### config.mk
export PLATFORM = asap7
export DESIGN_NAME = dmem_arbiter
export DESIGN_NICKNAME = d
export VERILOG_FILES = /design/src/rtl/dmem_pkg.sv /design/src/rtl/dmem_arbiter_arb2_sel.sv /design/src/rtl/dmem_arbiter.sv
export SDC_FILE = /design/constraint.sdc
export NUM_CORES = 1
export LEC_CHECK = 0
export BUFFER_PORTS_ARGS = -buffer_cell BUFx2_ASAP7_75t_R
export CORE_MARGIN = 1.2
export CORE_UTILIZATION = 55
export CORNER = WC
export DETAILED_ROUTE_END_ITERATION = 10
export GPL_TIMING_DRIVEN = 0
export PLACE_DENSITY = 0.87
export SYNTH_ARGS = -nofsm -noshare
export SYNTH_HDL_FRONTEND = slang
export SYNTH_SLANG_ARGS = --single-unit
### constraint.sdc
# times in ps, capacitances in fF
create_clock -name clk -period 671 [get_ports clk]
set_input_delay 67.1 -clock clk [delete_from_list [all_inputs] [get_ports clk]]
set_output_delay 67.1 -clock clk [all_outputs]
set_load 2 [all_outputs]
### src/rtl/dmem_pkg.sv
// dmem_pkg: shared FSM states, funct3 codes, requester ids and alignment check for dmem_arbiter
package dmem_pkg;
  typedef enum logic [1:0] {IDLE, ISSUE, WAIT, RESP} state_t;
  typedef enum logic {REQ_CORE = 1'b0, REQ_DBG = 1'b1} req_id_t;
  localparam logic [2:0] F3_B  = 3'd0;
  localparam logic [2:0] F3_H  = 3'd1;
  localparam logic [2:0] F3_W  = 3'd2;
  localparam logic [2:0] F3_BU = 3'd4;
  localparam logic [2:0] F3_HU = 3'd5;
  function automatic logic misaligned(input logic [2:0] f3, input logic [1:0] a);
    return (f3 == F3_W && a != 2'b00) || ((f3 == F3_H || f3 == F3_HU) && a[0]);
  endfunction
endpackage

### src/rtl/dmem_arbiter_arb2_sel.sv
// arb2_sel: one-hot two-way grant; round-robin on ties when DMEM_ARB_RR_EN is defined, else core priority
module arb2_sel
  import dmem_pkg::*;
(
  input  logic [1:0] valid,
  input  req_id_t    last_grant,
  output logic [1:0] grant
);
`ifdef DMEM_ARB_RR_EN
  always_comb grant = &valid ? (last_grant == REQ_DBG ? 2'b01 : 2'b10) : valid;
`else
  logic unused_last_grant;
  assign unused_last_grant = last_grant;
  always_comb grant = valid[0] ? 2'b01 : valid;
`endif
endmodule

### src/rtl/dmem_arbiter.sv
// dmem_arbiter: two-requester data-memory arbiter with fixed read latency (tie policy via DMEM_ARB_RR_EN)
module dmem_arbiter
  import dmem_pkg::*;
#(
  parameter int ADDR_W = 11,
  parameter int RD_LAT = 1
) (
  input  logic              clk,
  input  logic              rst,
  input  logic              c_req_valid,
  input  logic              d_req_valid,
  output logic              c_req_ready,
  output logic              d_req_ready,
  input  logic              c_req_we,
  input  logic              d_req_we,
  input  logic [ADDR_W-1:0] c_req_addr,
  input  logic [ADDR_W-1:0] d_req_addr,
  input  logic [31:0]       c_req_wdata,
  input  logic [31:0]       d_req_wdata,
  input  logic [2:0]        c_req_funct3,
  input  logic [2:0]        d_req_funct3,
  output logic              c_rsp_valid,
  output logic              d_rsp_valid,
  output logic              c_rsp_err,
  output logic              d_rsp_err,
  output logic [31:0]       rsp_rdata,
  output logic              mem_wr,
  output logic              mem_rd,
  output logic [ADDR_W-1:0] mem_addr,
  output logic [31:0]       mem_wdata,
  output logic [2:0]        mem_funct3,
  input  logic [31:0]       mem_rdata,
  output logic              busy
);
  state_t state_q, state_d;
  req_id_t owner_q, owner_d, last_q, last_d, gid;
  logic we_q, we_d, err_q, err_d, idle, accept, issue, resp, s_we;
  logic [ADDR_W-1:0] addr_q, addr_d, s_addr;
  logic [31:0] wdata_q, wdata_d, rdata_q, rdata_d, s_wdata;
  logic [2:0] f3_q, f3_d, cnt_q, cnt_d, s_f3;
  logic [1:0] grant;
  arb2_sel u_sel (
    .valid({d_req_valid, c_req_valid}),
    .last_grant(last_q),
    .grant(grant)
  );
  always_comb begin
    idle    = state_q == IDLE && !rst;
    issue   = state_q == ISSUE && !rst;
    resp    = state_q == RESP && !rst;
    accept  = idle && |grant;
    gid     = grant[1] ? REQ_DBG : REQ_CORE;
    s_we    = grant[1] ? d_req_we : c_req_we;
    s_addr  = grant[1] ? d_req_addr : c_req_addr;
    s_wdata = grant[1] ? d_req_wdata : c_req_wdata;
    s_f3    = grant[1] ? d_req_funct3 : c_req_funct3;
  end
  always_comb begin
    state_d = state_q;
    owner_d = owner_q;
    last_d  = last_q;
    we_d    = we_q;
    err_d   = err_q;
    addr_d  = addr_q;
    wdata_d = wdata_q;
    f3_d    = f3_q;
    rdata_d = rdata_q;
    cnt_d   = cnt_q;
    case (state_q)
      IDLE: if (accept) begin
        owner_d = gid;
        last_d  = gid;
        we_d    = s_we;
        addr_d  = s_addr;
        wdata_d = s_wdata;
        f3_d    = s_f3;
        err_d   = misaligned(s_f3, s_addr[1:0]);
        rdata_d = '0;
        state_d = err_d ? RESP : ISSUE;
      end
      ISSUE: begin
        cnt_d   = 3'(RD_LAT);
        rdata_d = (!we_q && RD_LAT == 0) ? mem_rdata : rdata_q;
        state_d = (we_q || RD_LAT == 0) ? RESP : WAIT;
      end
      WAIT: begin
        cnt_d   = cnt_q - 3'd1;
        rdata_d = cnt_q == 3'd1 ? mem_rdata : rdata_q;
        state_d = cnt_q == 3'd1 ? RESP : WAIT;
      end
      default: state_d = IDLE;
    endcase
  end
  always_ff @(posedge clk) begin
    if (rst) begin
      state_q <= IDLE;
      owner_q <= REQ_CORE;
      last_q  <= REQ_DBG;
      we_q    <= 1'b0;
      err_q   <= 1'b0;
      addr_q  <= '0;
      wdata_q <= '0;
      f3_q    <= '0;
      rdata_q <= '0;
      cnt_q   <= '0;
    end else begin
      state_q <= state_d;
      owner_q <= owner_d;
      last_q  <= last_d;
      we_q    <= we_d;
      err_q   <= err_d;
      addr_q  <= addr_d;
      wdata_q <= wdata_d;
      f3_q    <= f3_d;
      rdata_q <= rdata_d;
      cnt_q   <= cnt_d;
    end
  end
  always_comb begin
    c_req_ready = idle && grant[0];
    d_req_ready = idle && grant[1];
    mem_wr      = issue && we_q;
    mem_rd      = issue && !we_q;
    mem_addr    = (issue || (state_q == WAIT && !rst)) ? addr_q : '0;
    mem_wdata   = issue ? wdata_q : '0;
    mem_funct3  = issue ? f3_q : '0;
    c_rsp_valid = resp && owner_q == REQ_CORE;
    d_rsp_valid = resp && owner_q == REQ_DBG;
    c_rsp_err   = c_rsp_valid && err_q;
    d_rsp_err   = d_rsp_valid && err_q;
    rsp_rdata   = resp ? rdata_q : '0;
    busy        = state_q != IDLE;
  end
endmodule

==> impl_metrics.toml, run 1 <==
[power_and_ir_drop]
net-switching-power_mw = 0.118
power.leakage_nw = 1310
seqPwrFrac_pct = 41.2
ir_drop_mv = 1.76
switching_share_pct = 30.8
cellPowerDensity_mw_per_mm2 = 4060
pwr-share-comb_pct = 36.9
p_clk_share_pct = 22.0
power.internal_mw = 0.265

[clocking]
worstSkewPairLatency_ps = 95
cts_root_buf = "BUFx4"
post-cts-setup-buffer-count = 0
cts.clk_slew.worst_paths_ps = 40
ctsHoldBuffers = 0
clockBufferDepth = 2
cts_tree = "done"
numCtsBuffers = 9
htree_levels = 3
cts_sinks = 86
ctsResizeCount = 0

[placement]
gp_congestion = 0.587
numPortBuffers = 214
dp_hpwl_um = 1440

[timing]
rsz0062_at_grt = "no"
drv_slew = 0
clock_skew_ps = 6.67
post-route-period-util_pct = 85.6
fmax_ghz = 1.74
slew_headroom_pct = 72.0
hold_ws_ps = 5.70
worstMarginPinSlew_ps = 89.7
setup_viol = 0
hold_viol = 0
period_minus_slack_ps = 574
tns_ps = 0

[drt]
routed_wl_um = 1780
vias_per_cell = 6.67
wl_m3_um = 766
wire_per_inst_um = 1.91
drt-m2-wl_um = 620
num_vias = 6224
drtPass1Iterations = 4
wl_m4_um = 286
drc = 0
antenna_left = 0
drt-initial-drc-count = 120

[yosys]
yosys-top-cells-area = "DFFHQNx1, NOR2x1, AND3x1"
yosysUniqueCellTypes = 29
ys.warnings.count = 1
netlist_area_um2 = 74.5
synth-seq-area-share_pct = 33.7
synth_cells = 619
ys_seq_elements = 86
syn_nets = 749
synth_top_area_cell = "DFFHQNx1"
synth_top_cell_area_share_pct = 33.7
syn-mean-instance-area_um2 = 0.120

[outcome]
status = "complete, no violations"

[global_routing]
gr-max-usage-layer = "M2"
grtUsagem4_pct = 6.66
m2_usage_pct = 22.6
grt_overflow_total = 0
grt_pass1_vias = 5954
gr-usage-m3_pct = 19.4
grt_pass1_wl_um = 2750
grt_max_degree = 15
grt_usage_pct = 10.8

[setup_path]
startpoint_type = "flip-flop"
endpoint_kind = "output port"
critPathBufInv = 4
crit_fanout = 10
arrival_ps = 507
crit_path_frequent_cell = "BUFx2"
slowest_delay_ps = 99
crit_chain = "BUFx2 -> OR3x1 -> BUFx2 -> BUFx2 -> NOR2x1 -> BUFx2"
critical_path_class = "reg2out"
required_ps = 604
cp_slowest_cell = "DFFHQNx1"
crit_family = "buffers and inverters"

[cells_and_area]
nFillCells = 703
nNetsFinal = 974
drive_gt1_share_pct = 50.9
insertedDiodeCount = 0
syn_to_final_growth_pct = 27.1

[job]
cap_violations = 0

[floorplan]
rows = 42
die_h_um = 14.0
initial_core_util_pct = 56.9
io_pins = 217
design.die.area_um2 = 197
die_width_um = 14.0
core_area_um2 = 131

[hold_path]
hold_class = "in2reg"
## cell families after synthesis
family / count (synthesis) / synth area share, %
AO/OA/AOI/OAI: 142 / 19.6
buffers and inverters: 119 / 14.2
XOR/XNOR: 2 / 0.430
AND/OR/NAND/NOR: 270 / 32.1
flip-flops: 86 / 33.7
## per-layer routing
metal | vias up | share of wire (%)
M5 | 0 | 6.2
M1 | 2480 | -
M6 | 0 | 0
M7 | - | 0
M4 | 117 | 16
M3 | 495 | 43
M2 | 3132 | 35
## cells in the final DEF (no fill, tap or decap), drive strengths merged
| cell | Yosys | routed |
|---|---|---|
| NAND2 | 53 | 53 |
| AO221 | 1 | 1 |
| BUF | 104 | 332 |
| OAI21 | 1 | 1 |
| OR3 | 5 | 5 |
| INV | 15 | 17 |
| XOR2 | 2 | 2 |
| AO21 | 52 | 52 |
| OR2 | 1 | 1 |
| AND5 | 1 | 1 |
| AND4 | 1 | 1 |
| AO22 | 1 | 1 |
| AND3 | 83 | 83 |
| AND2 | 7 | 7 |
| NOR3 | 1 | 1 |
| DFFHQN | 86 | 86 |
| NOR2 | 118 | 118 |
| AOI21 | 2 | 2 |
| OA21 | 35 | 35 |
| OA211 | 49 | 49 |
| AO32 | 1 | 1 |
## power by group through the flow
stage / Combinational, mW / Clock (mW) / Sequential [mW]
floorplan: 0.116 / 0 / 0.162
global placement: 0.139 / 0 / 0.163
detailed placement: 0.141 / 0 / 0.163
CTS: 0.142 / 0.0855 / 0.158
global route: 0.148 / 0.0890 / 0.159
finish: 0.142 / 0.0845 / 0.158
## final timing paths
path              depth (start not counted)                 endpoint  slack [ps]               startpoint
hold / removal                            2    cnt_q[2]$_SDFFE_PP0P_           6                      rst
setup / recovery                          6            mem_wdata[29]          97  state_q[0]$_SDFFE_PP0P_
hold reg to reg                           2    cnt_q[2]$_SDFFE_PP0P_         115    cnt_q[2]$_SDFFE_PP0P_
setup reg to reg                          7  rdata_q[5]$_SDFFE_PP0P_         252  state_q[0]$_SDFFE_PP0P_
## layout make-up
| type | instances | area [um^2] | area share, % |
|---|---|---|---|
| buffer | 104 | 9.93 | 10.5 |
| clock buffer | 14 | 1.91 | 2.02 |
| clock inverter | 2 | 0.204 | 0.216 |
| inverter | 15 | 0.656 | 0.693 |
| multi-input combinational | 414 | 38.9 | 41.0 |
| sequential | 86 | 25.1 | 26.5 |
| tap | 84 | 2.45 | 2.59 |
| timing repair buffer | 214 | 15.6 | 16.5 |
## sequential cells by signal (all words and copies together) (netlist names)
signal,flops
cnt_q,3
f3_q,3
state_q,2
addr_q,11
wdata_q,32
we_q,1
err_q,1
rdata_q,32
owner_q,1
## Yosys cell counts
master	instances
NOR2x1	118
DFFHQNx1	86
AND3x1	83
BUFx2	65
NAND2x1	52
AO21x1	51
OA211x2	49
OA21x2	35
BUFx3	25
INVx1	15
BUFx12f	9
AND2x2	7
OR3x1	4
AOI21x1	2
BUFx4f	2
BUFx6f	2
XOR2x2	2
AND4x1	1
AND5x1	1
AO21x2	1
AO221x1	1
AO22x1	1
AO32x1	1
BUFx5	1
NAND2x2	1
NOR3x2	1
OAI21x1	1
OR2x2	1
OR3x2	1
## per-stage QoR
step           instance area (um^2)  util (%)  setup slack (ps)  power [mW]  std cells
2_1_floorplan                  74.5         -               264       0.278        619
3_3_place_gp                   92.6      70.6               215       0.302        917
3_5_place_dp                   92.6      70.6               207       0.304        917
4_1_cts                        94.7      72.3              94.2       0.385        933
5_1_grt                        94.7      72.3              73.7       0.396        933
6_report                       94.7      72.3              96.6       0.384        933
Note: power is estimated with default switching activity, not from simulation.
==> run 2, diff against run 1 <==
--- a/config.mk
+++ b/config.mk
@@ -5,8 +5,8 @@
 export SDC_FILE = /design/constraint.sdc
 export NUM_CORES = 1
 export LEC_CHECK = 0
-export BUFFER_PORTS_ARGS = -buffer_cell BUFx2_ASAP7_75t_R
-export CORE_MARGIN = 1.2
+export BUFFER_PORTS_ARGS = -buffer_cell BUFx4_ASAP7_75t_R
+export CORE_MARGIN = 2
 export CORE_UTILIZATION = 55
 export CORNER = WC
 export DETAILED_ROUTE_END_ITERATION = 10
==> impl_metrics.toml, run 2 (synthesis gave the netlist of run 1 again) <==
[outcome]
status = "complete, no violations"

[power_and_ir_drop]
cellPowerDensity_mw_per_mm2 = 3850
ir_drop_mv = 1.68
power.leakage_nw = 1560

[cells_and_area]
nFillCells = 691
reg_top3 = "rdata_q x32, wdata_q x32, addr_q x11"
final_cell_mix = "BUFx4, NOR2x1, DFFHQNx1, AND3x1, BUFx2"
syn_to_final_growth_pct = 35.2
drive_gt1_share_pct = 50.9
insertedDiodeCount = 0
layout_commonest_cell = "BUFx4"
fin_area_um2 = 101
utilization_pct = 76.9
nNetsFinal = 974

[floorplan]
initial_core_util_pct = 56.9
die_width_um = 15.6
design.die.area_um2 = 245
die_h_um = 15.6
rows = 42
io_pins = 217
core_area_um2 = 131

[hold_path]
hp-start = "rst"
hold_class = "in2reg"
min_path_cells = 2
whs_endpoint = "cnt_q[2]$_SDFFE_PP0P_"

[drt]
drt-initial-drc-count = 79
drc = 0
vias_per_cell = 6.68
drt-m2-wl_um = 695
wl_m4_um = 335
wire_per_inst_um = 2.15
routed_wl_um = 2000
wl_m3_um = 839
num_vias = 6229
drtPass1Iterations = 4
antenna_left = 0

[placement]
dpl_cell_area_um2 = 98.8
gp_congestion = 0.570
dp_hpwl_um = 1660
numPortBuffers = 214

[global_routing]
grt_usage_pct = 9.85
grt_pass1_vias = 6123
grt_max_degree = 14
grt_overflow_total = 0
grt_pass1_wl_um = 3120

[clocking]
worstSkewPairLatency_ps = 94
ctsHoldBuffers = 0
clockBufferDepth = 2
post-cts-setup-buffer-count = 0
cts_root_buf = "BUFx4"
ctsResizeCount = 0
cts_sinks = 86
cts_tree = "done"
numCtsBuffers = 9
cts.clk_slew.worst_paths_ps = 38
htree_levels = 3

[setup_path]
r2r_start = "state_q[0]$_SDFFE_PP0P_"
endpoint_kind = "output port"
startpoint_type = "flip-flop"
worstReg2RegEnd = "rdata_q[27]$_SDFFE_PP0P_"
required_ps = 604
r2r_slack_ps = 253
r2r_cells = 7
critical_path_class = "reg2out"
arrival_ps = 511
crit_fanout = 10

[job]
cap_violations = 0

[timing]
clock_skew_ps = 5.57
drv_slew = 0
rsz0062_at_grt = "no"
post-route-period-util_pct = 86.2
tns_ps = 0
period_minus_slack_ps = 578
setup_viol = 0
slew_headroom_pct = 69.4
fmax_ghz = 1.73
hold_viol = 0
worstMarginPinSlew_ps = 98.0
==> run 2: cell types whose count changed in the layout (fill, tap and decap cells not counted), sizes merged <==
cell	previous run	this run
BUF	332	333
INV	17	16
==> run 2: critical path, cell delays in order, from the launching register on <==
cell	delay [ps]
DFFHQNx1	98
BUFx2	62
OR3x1	35
BUFx2	55
BUFx2	81
NOR2x1	32
BUFx4	48
==> run 2: how the worst max path moves through the flow <==
stage | start | to
floorplan | state_q[0]$_SDFFE_PP0P_ | mem_funct3[0]
global placement | state_q[0]$_SDFFE_PP0P_ | mem_wdata[26]
detailed placement | state_q[0]$_SDFFE_PP0P_ | mem_wdata[24]
CTS | state_q[0]$_SDFFE_PP0P_ | mem_wdata[24]
global route | state_q[0]$_SDFFE_PP0P_ | mem_wdata[24]
finish | state_q[0]$_SDFFE_PP0P_ | mem_wdata[24]
==> run 2: per-stage QoR <==
stage	setup WS, ps	power [mW]	hold slack [ps]	instances
global route	67.3	0.400	3.55	933
global placement	207	0.310	111	917
finish	92.7	0.388	8.81	933
CTS	88.7	0.389	4.44	933
detailed placement	202	0.312	113	917
floorplan	264	0.278	103	619
==> run 2: final cells by class <==
class                   instances  area (um^2)  share of cell area (%)
plain buffers                 104         9.93                    9.85
clock buffers                  15         1.90                    1.88
clock inverters                 1       0.0729                  0.0723
inverters                      15        0.656                   0.651
multi-input cells             414         38.9                    38.6
flip-flops and latches         86         25.1                    24.9
well taps                      84         2.45                    2.43
repair buffers                214         21.8                    21.7
==> run 2: metal layers <==
layer	track usage [%]	vias up	share of wire (%)
M2	18.9	3166	35
M4	7.89	134	17
M5	4.43	0	6.6
M7	0	-	0
M6	0	0	0
M1	-	2480	-
M3	17.7	449	42
==> run 2: where the power goes <==
group	total, mW	switching, mW	internal [mW]
registers	0.158	0.0130	0.145
clock network	0.0800	0.0394	0.0406
logic	0.149	0.0640	0.0840
total	0.388	0.116	0.270
==> run 3, diff against run 2 <==
--- a/config.mk
+++ b/config.mk
@@ -5,13 +5,13 @@
 export SDC_FILE = /design/constraint.sdc
 export NUM_CORES = 1
 export LEC_CHECK = 0
+export ABC_AREA = 1
 export BUFFER_PORTS_ARGS = -buffer_cell BUFx4_ASAP7_75t_R
-export CORE_MARGIN = 2
-export CORE_UTILIZATION = 55
+export CORE_UTILIZATION = 56
 export CORNER = WC
 export DETAILED_ROUTE_END_ITERATION = 10
 export GPL_TIMING_DRIVEN = 0
-export PLACE_DENSITY = 0.87
+export PLACE_DENSITY = 0.88
 export SYNTH_ARGS = -nofsm -noshare
 export SYNTH_HDL_FRONTEND = slang
 export SYNTH_SLANG_ARGS = --single-unit
==> impl_metrics.toml, run 3 <==
[setup_path]
startpoint_type = "flip-flop"
required_ps = 604
arrival_ps = 575
critical_path_class = "reg2out"
slowest_delay_ps = 99
crit_chain = "BUFx2 -> INVx1 -> NAND2x1 -> NOR2x1 -> INVx1 -> BUFx2 -> NOR2x1 -> BUFx4"
crit_fanout = 10
cp_slowest_cell = "DFFHQNx1"
endpoint_kind = "output port"

[yosys]
netlist_area_um2 = 76.9
syn_nets = 741
synth-async-reset-ratio_pct = 0
ys.warnings.count = 1
ys_seq_elements = 86
synth_top_area_cell = "DFFHQNx1"
synth-seq-area-share_pct = 32.6
yosysUniqueCellTypes = 25
synth_top_cell_area_share_pct = 32.6
synth.most_common_cell = "NOR2x1"
synth_cells = 611
synth_common_cells = "NOR2x1, DFFHQNx1, AO21x1"
syn-mean-instance-area_um2 = 0.126
synth_flop_cell = "DFFHQNx1"
yosys-top-cells-area = "DFFHQNx1, NOR2x1, BUFx6f"

[cells_and_area]
syn_to_final_growth_pct = 34.2
insertedDiodeCount = 0
reg_top3 = "rdata_q x32, wdata_q x32, addr_q x11"
final_cell_mix = "BUFx4, NOR2x1, DFFHQNx1, AO21x1, NAND2x1"
fin_cells = 927
drive_gt1_share_pct = 50.4
layout_commonest_cell = "BUFx4"
nNetsFinal = 966

[placement]
gp_congestion = 0.554
numPortBuffers = 214
dp_hpwl_um = 1430
dp_cells = 911

[timing]
drv_slew = 0
period_minus_slack_ps = 642
hold_ws_ps = 14.9
rsz0062_at_grt = "no"
clock_skew_ps = 6.39
setup_viol = 0
slew_headroom_pct = 41.7
worstMarginPinSlew_ps = 186
post-route-period-util_pct = 95.6
tns_ps = 0
fmax_ghz = 1.56
hold_viol = 0

[power_and_ir_drop]
power.leakage_nw = 1590
ir_drop_mv = 2.94
cellPowerDensity_mw_per_mm2 = 6060
power_mw = 0.626

[drt]
routed_wl_um = 1720
num_vias = 5947
drt-initial-drc-count = 84
wire_per_inst_um = 1.85
drtPass1Iterations = 4
antenna_left = 0
drc = 0
vias_per_cell = 6.42

[floorplan]
initial_core_util_pct = 56.8
core_area_um2 = 135
rows = 43
die_width_um = 13.7
die_h_um = 13.7
design.die.area_um2 = 188
io_pins = 217

[clocking]
cts.clk_slew.worst_paths_ps = 39
cts_sinks = 86
numCtsBuffers = 9
worstSkewPairLatency_ps = 93
post-cts-setup-buffer-count = 0
clockBufferDepth = 2
cts_tree = "done"
cts_root_buf = "BUFx4"
htree_levels = 3
ctsResizeCount = 0
ctsHoldBuffers = 0

[job]
cap_violations = 0

[global_routing]
grt_usage_pct = 11.3
grt_max_degree = 14
grt_pass1_wl_um = 2790
grt_pass1_vias = 5893
grt_overflow_total = 0

[hold_path]
hold_class = "in2reg"

[outcome]
status = "complete, no violations"
==> run 3: cell types whose count changed in the layout (fill, tap and decap cells not counted), sizes merged, moves of 3 or more <==
cell and delta:
INV +7, AND2 +39, BUF -11, AO21 +10, OA21 -33, OR3 -3, AND3 -58, NAND2 +5
OAI21 +28, AOI21 +35, OA211 -5, NOR2 -18
==> run 3: per-stage QoR <==
stage	utilization (%)	setup slack [ps]	cell area, um^2
after CTS	76.2	29.0	103
after floorplan	-	219	76.9
after global routing	76.2	2.68	103
after detailed placement	74.8	139	101
after global placement	74.8	143	101
final	76.2	29.3	103
==> run 3: cell type report <==
class	count	area (um^2)
multi-input cells	410	39.7
fillers	703	32.2
flip-flops and latches	86	25.1
repair buffers	214	21.8
plain buffers	93	11.1
well taps	86	2.51
clock buffers	15	1.90
inverters	22	1.09
clock inverters	1	0.0729
==> run 3: per-layer routing <==
metal  global-route usage [%]  up-vias  routed length [um]
M1                          -     2424                   -
M2                       23.6     3013                 623
M3                       21.1      395                 776
M4                       6.10      115                 220
M5                       4.58        0                  95
M6                          0        0                   0
M7                          0        -                   0
==> run 3: cell families (layout without fill, tap and decap cells) <==
logic type	count (synthesis)	count (layout)	synth area share, %
AOI/OAI and AO/OA	177	177	24.6
and+or+nand+nor	233	233	27.0
buffers and inverters	115	345	15.8
DFF	86	86	32.6
==> run 3: critical path, delay by kind of cell, from the launching register on <==
family                 cells  cell delay [ps]
AND/OR/NAND/NOR            3              103
flip-flops                 1               99
buffers and inverters      5              276
==> run 3: final timing paths <==
check	startpoint	end	slack (ps)	depth (start not counted)
worst max-delay path	state_q[0]$_SDFFE_PP0P_	rsp_rdata[3]	29	8
worst min-delay path	mem_rdata[6]	rdata_q[6]$_SDFFE_PP0P_	15	3
worst max register to register	state_q[1]$_SDFFE_PP0P_	wdata_q[4]$_SDFFE_PP0P_	198	7
worst min register to register	f3_q[2]$_SDFFE_PP0P_	f3_q[2]$_SDFFE_PP0P_	80	1
==> run 3: power breakdown <==
part           switching (mW)  leakage (nW)  internal (mW)  total (mW)
clock                  0.0393          34.3         0.0406      0.0800
sequential             0.0341           236          0.200       0.234
combinational           0.153          1320          0.158       0.312
total                   0.226          1590          0.398       0.626
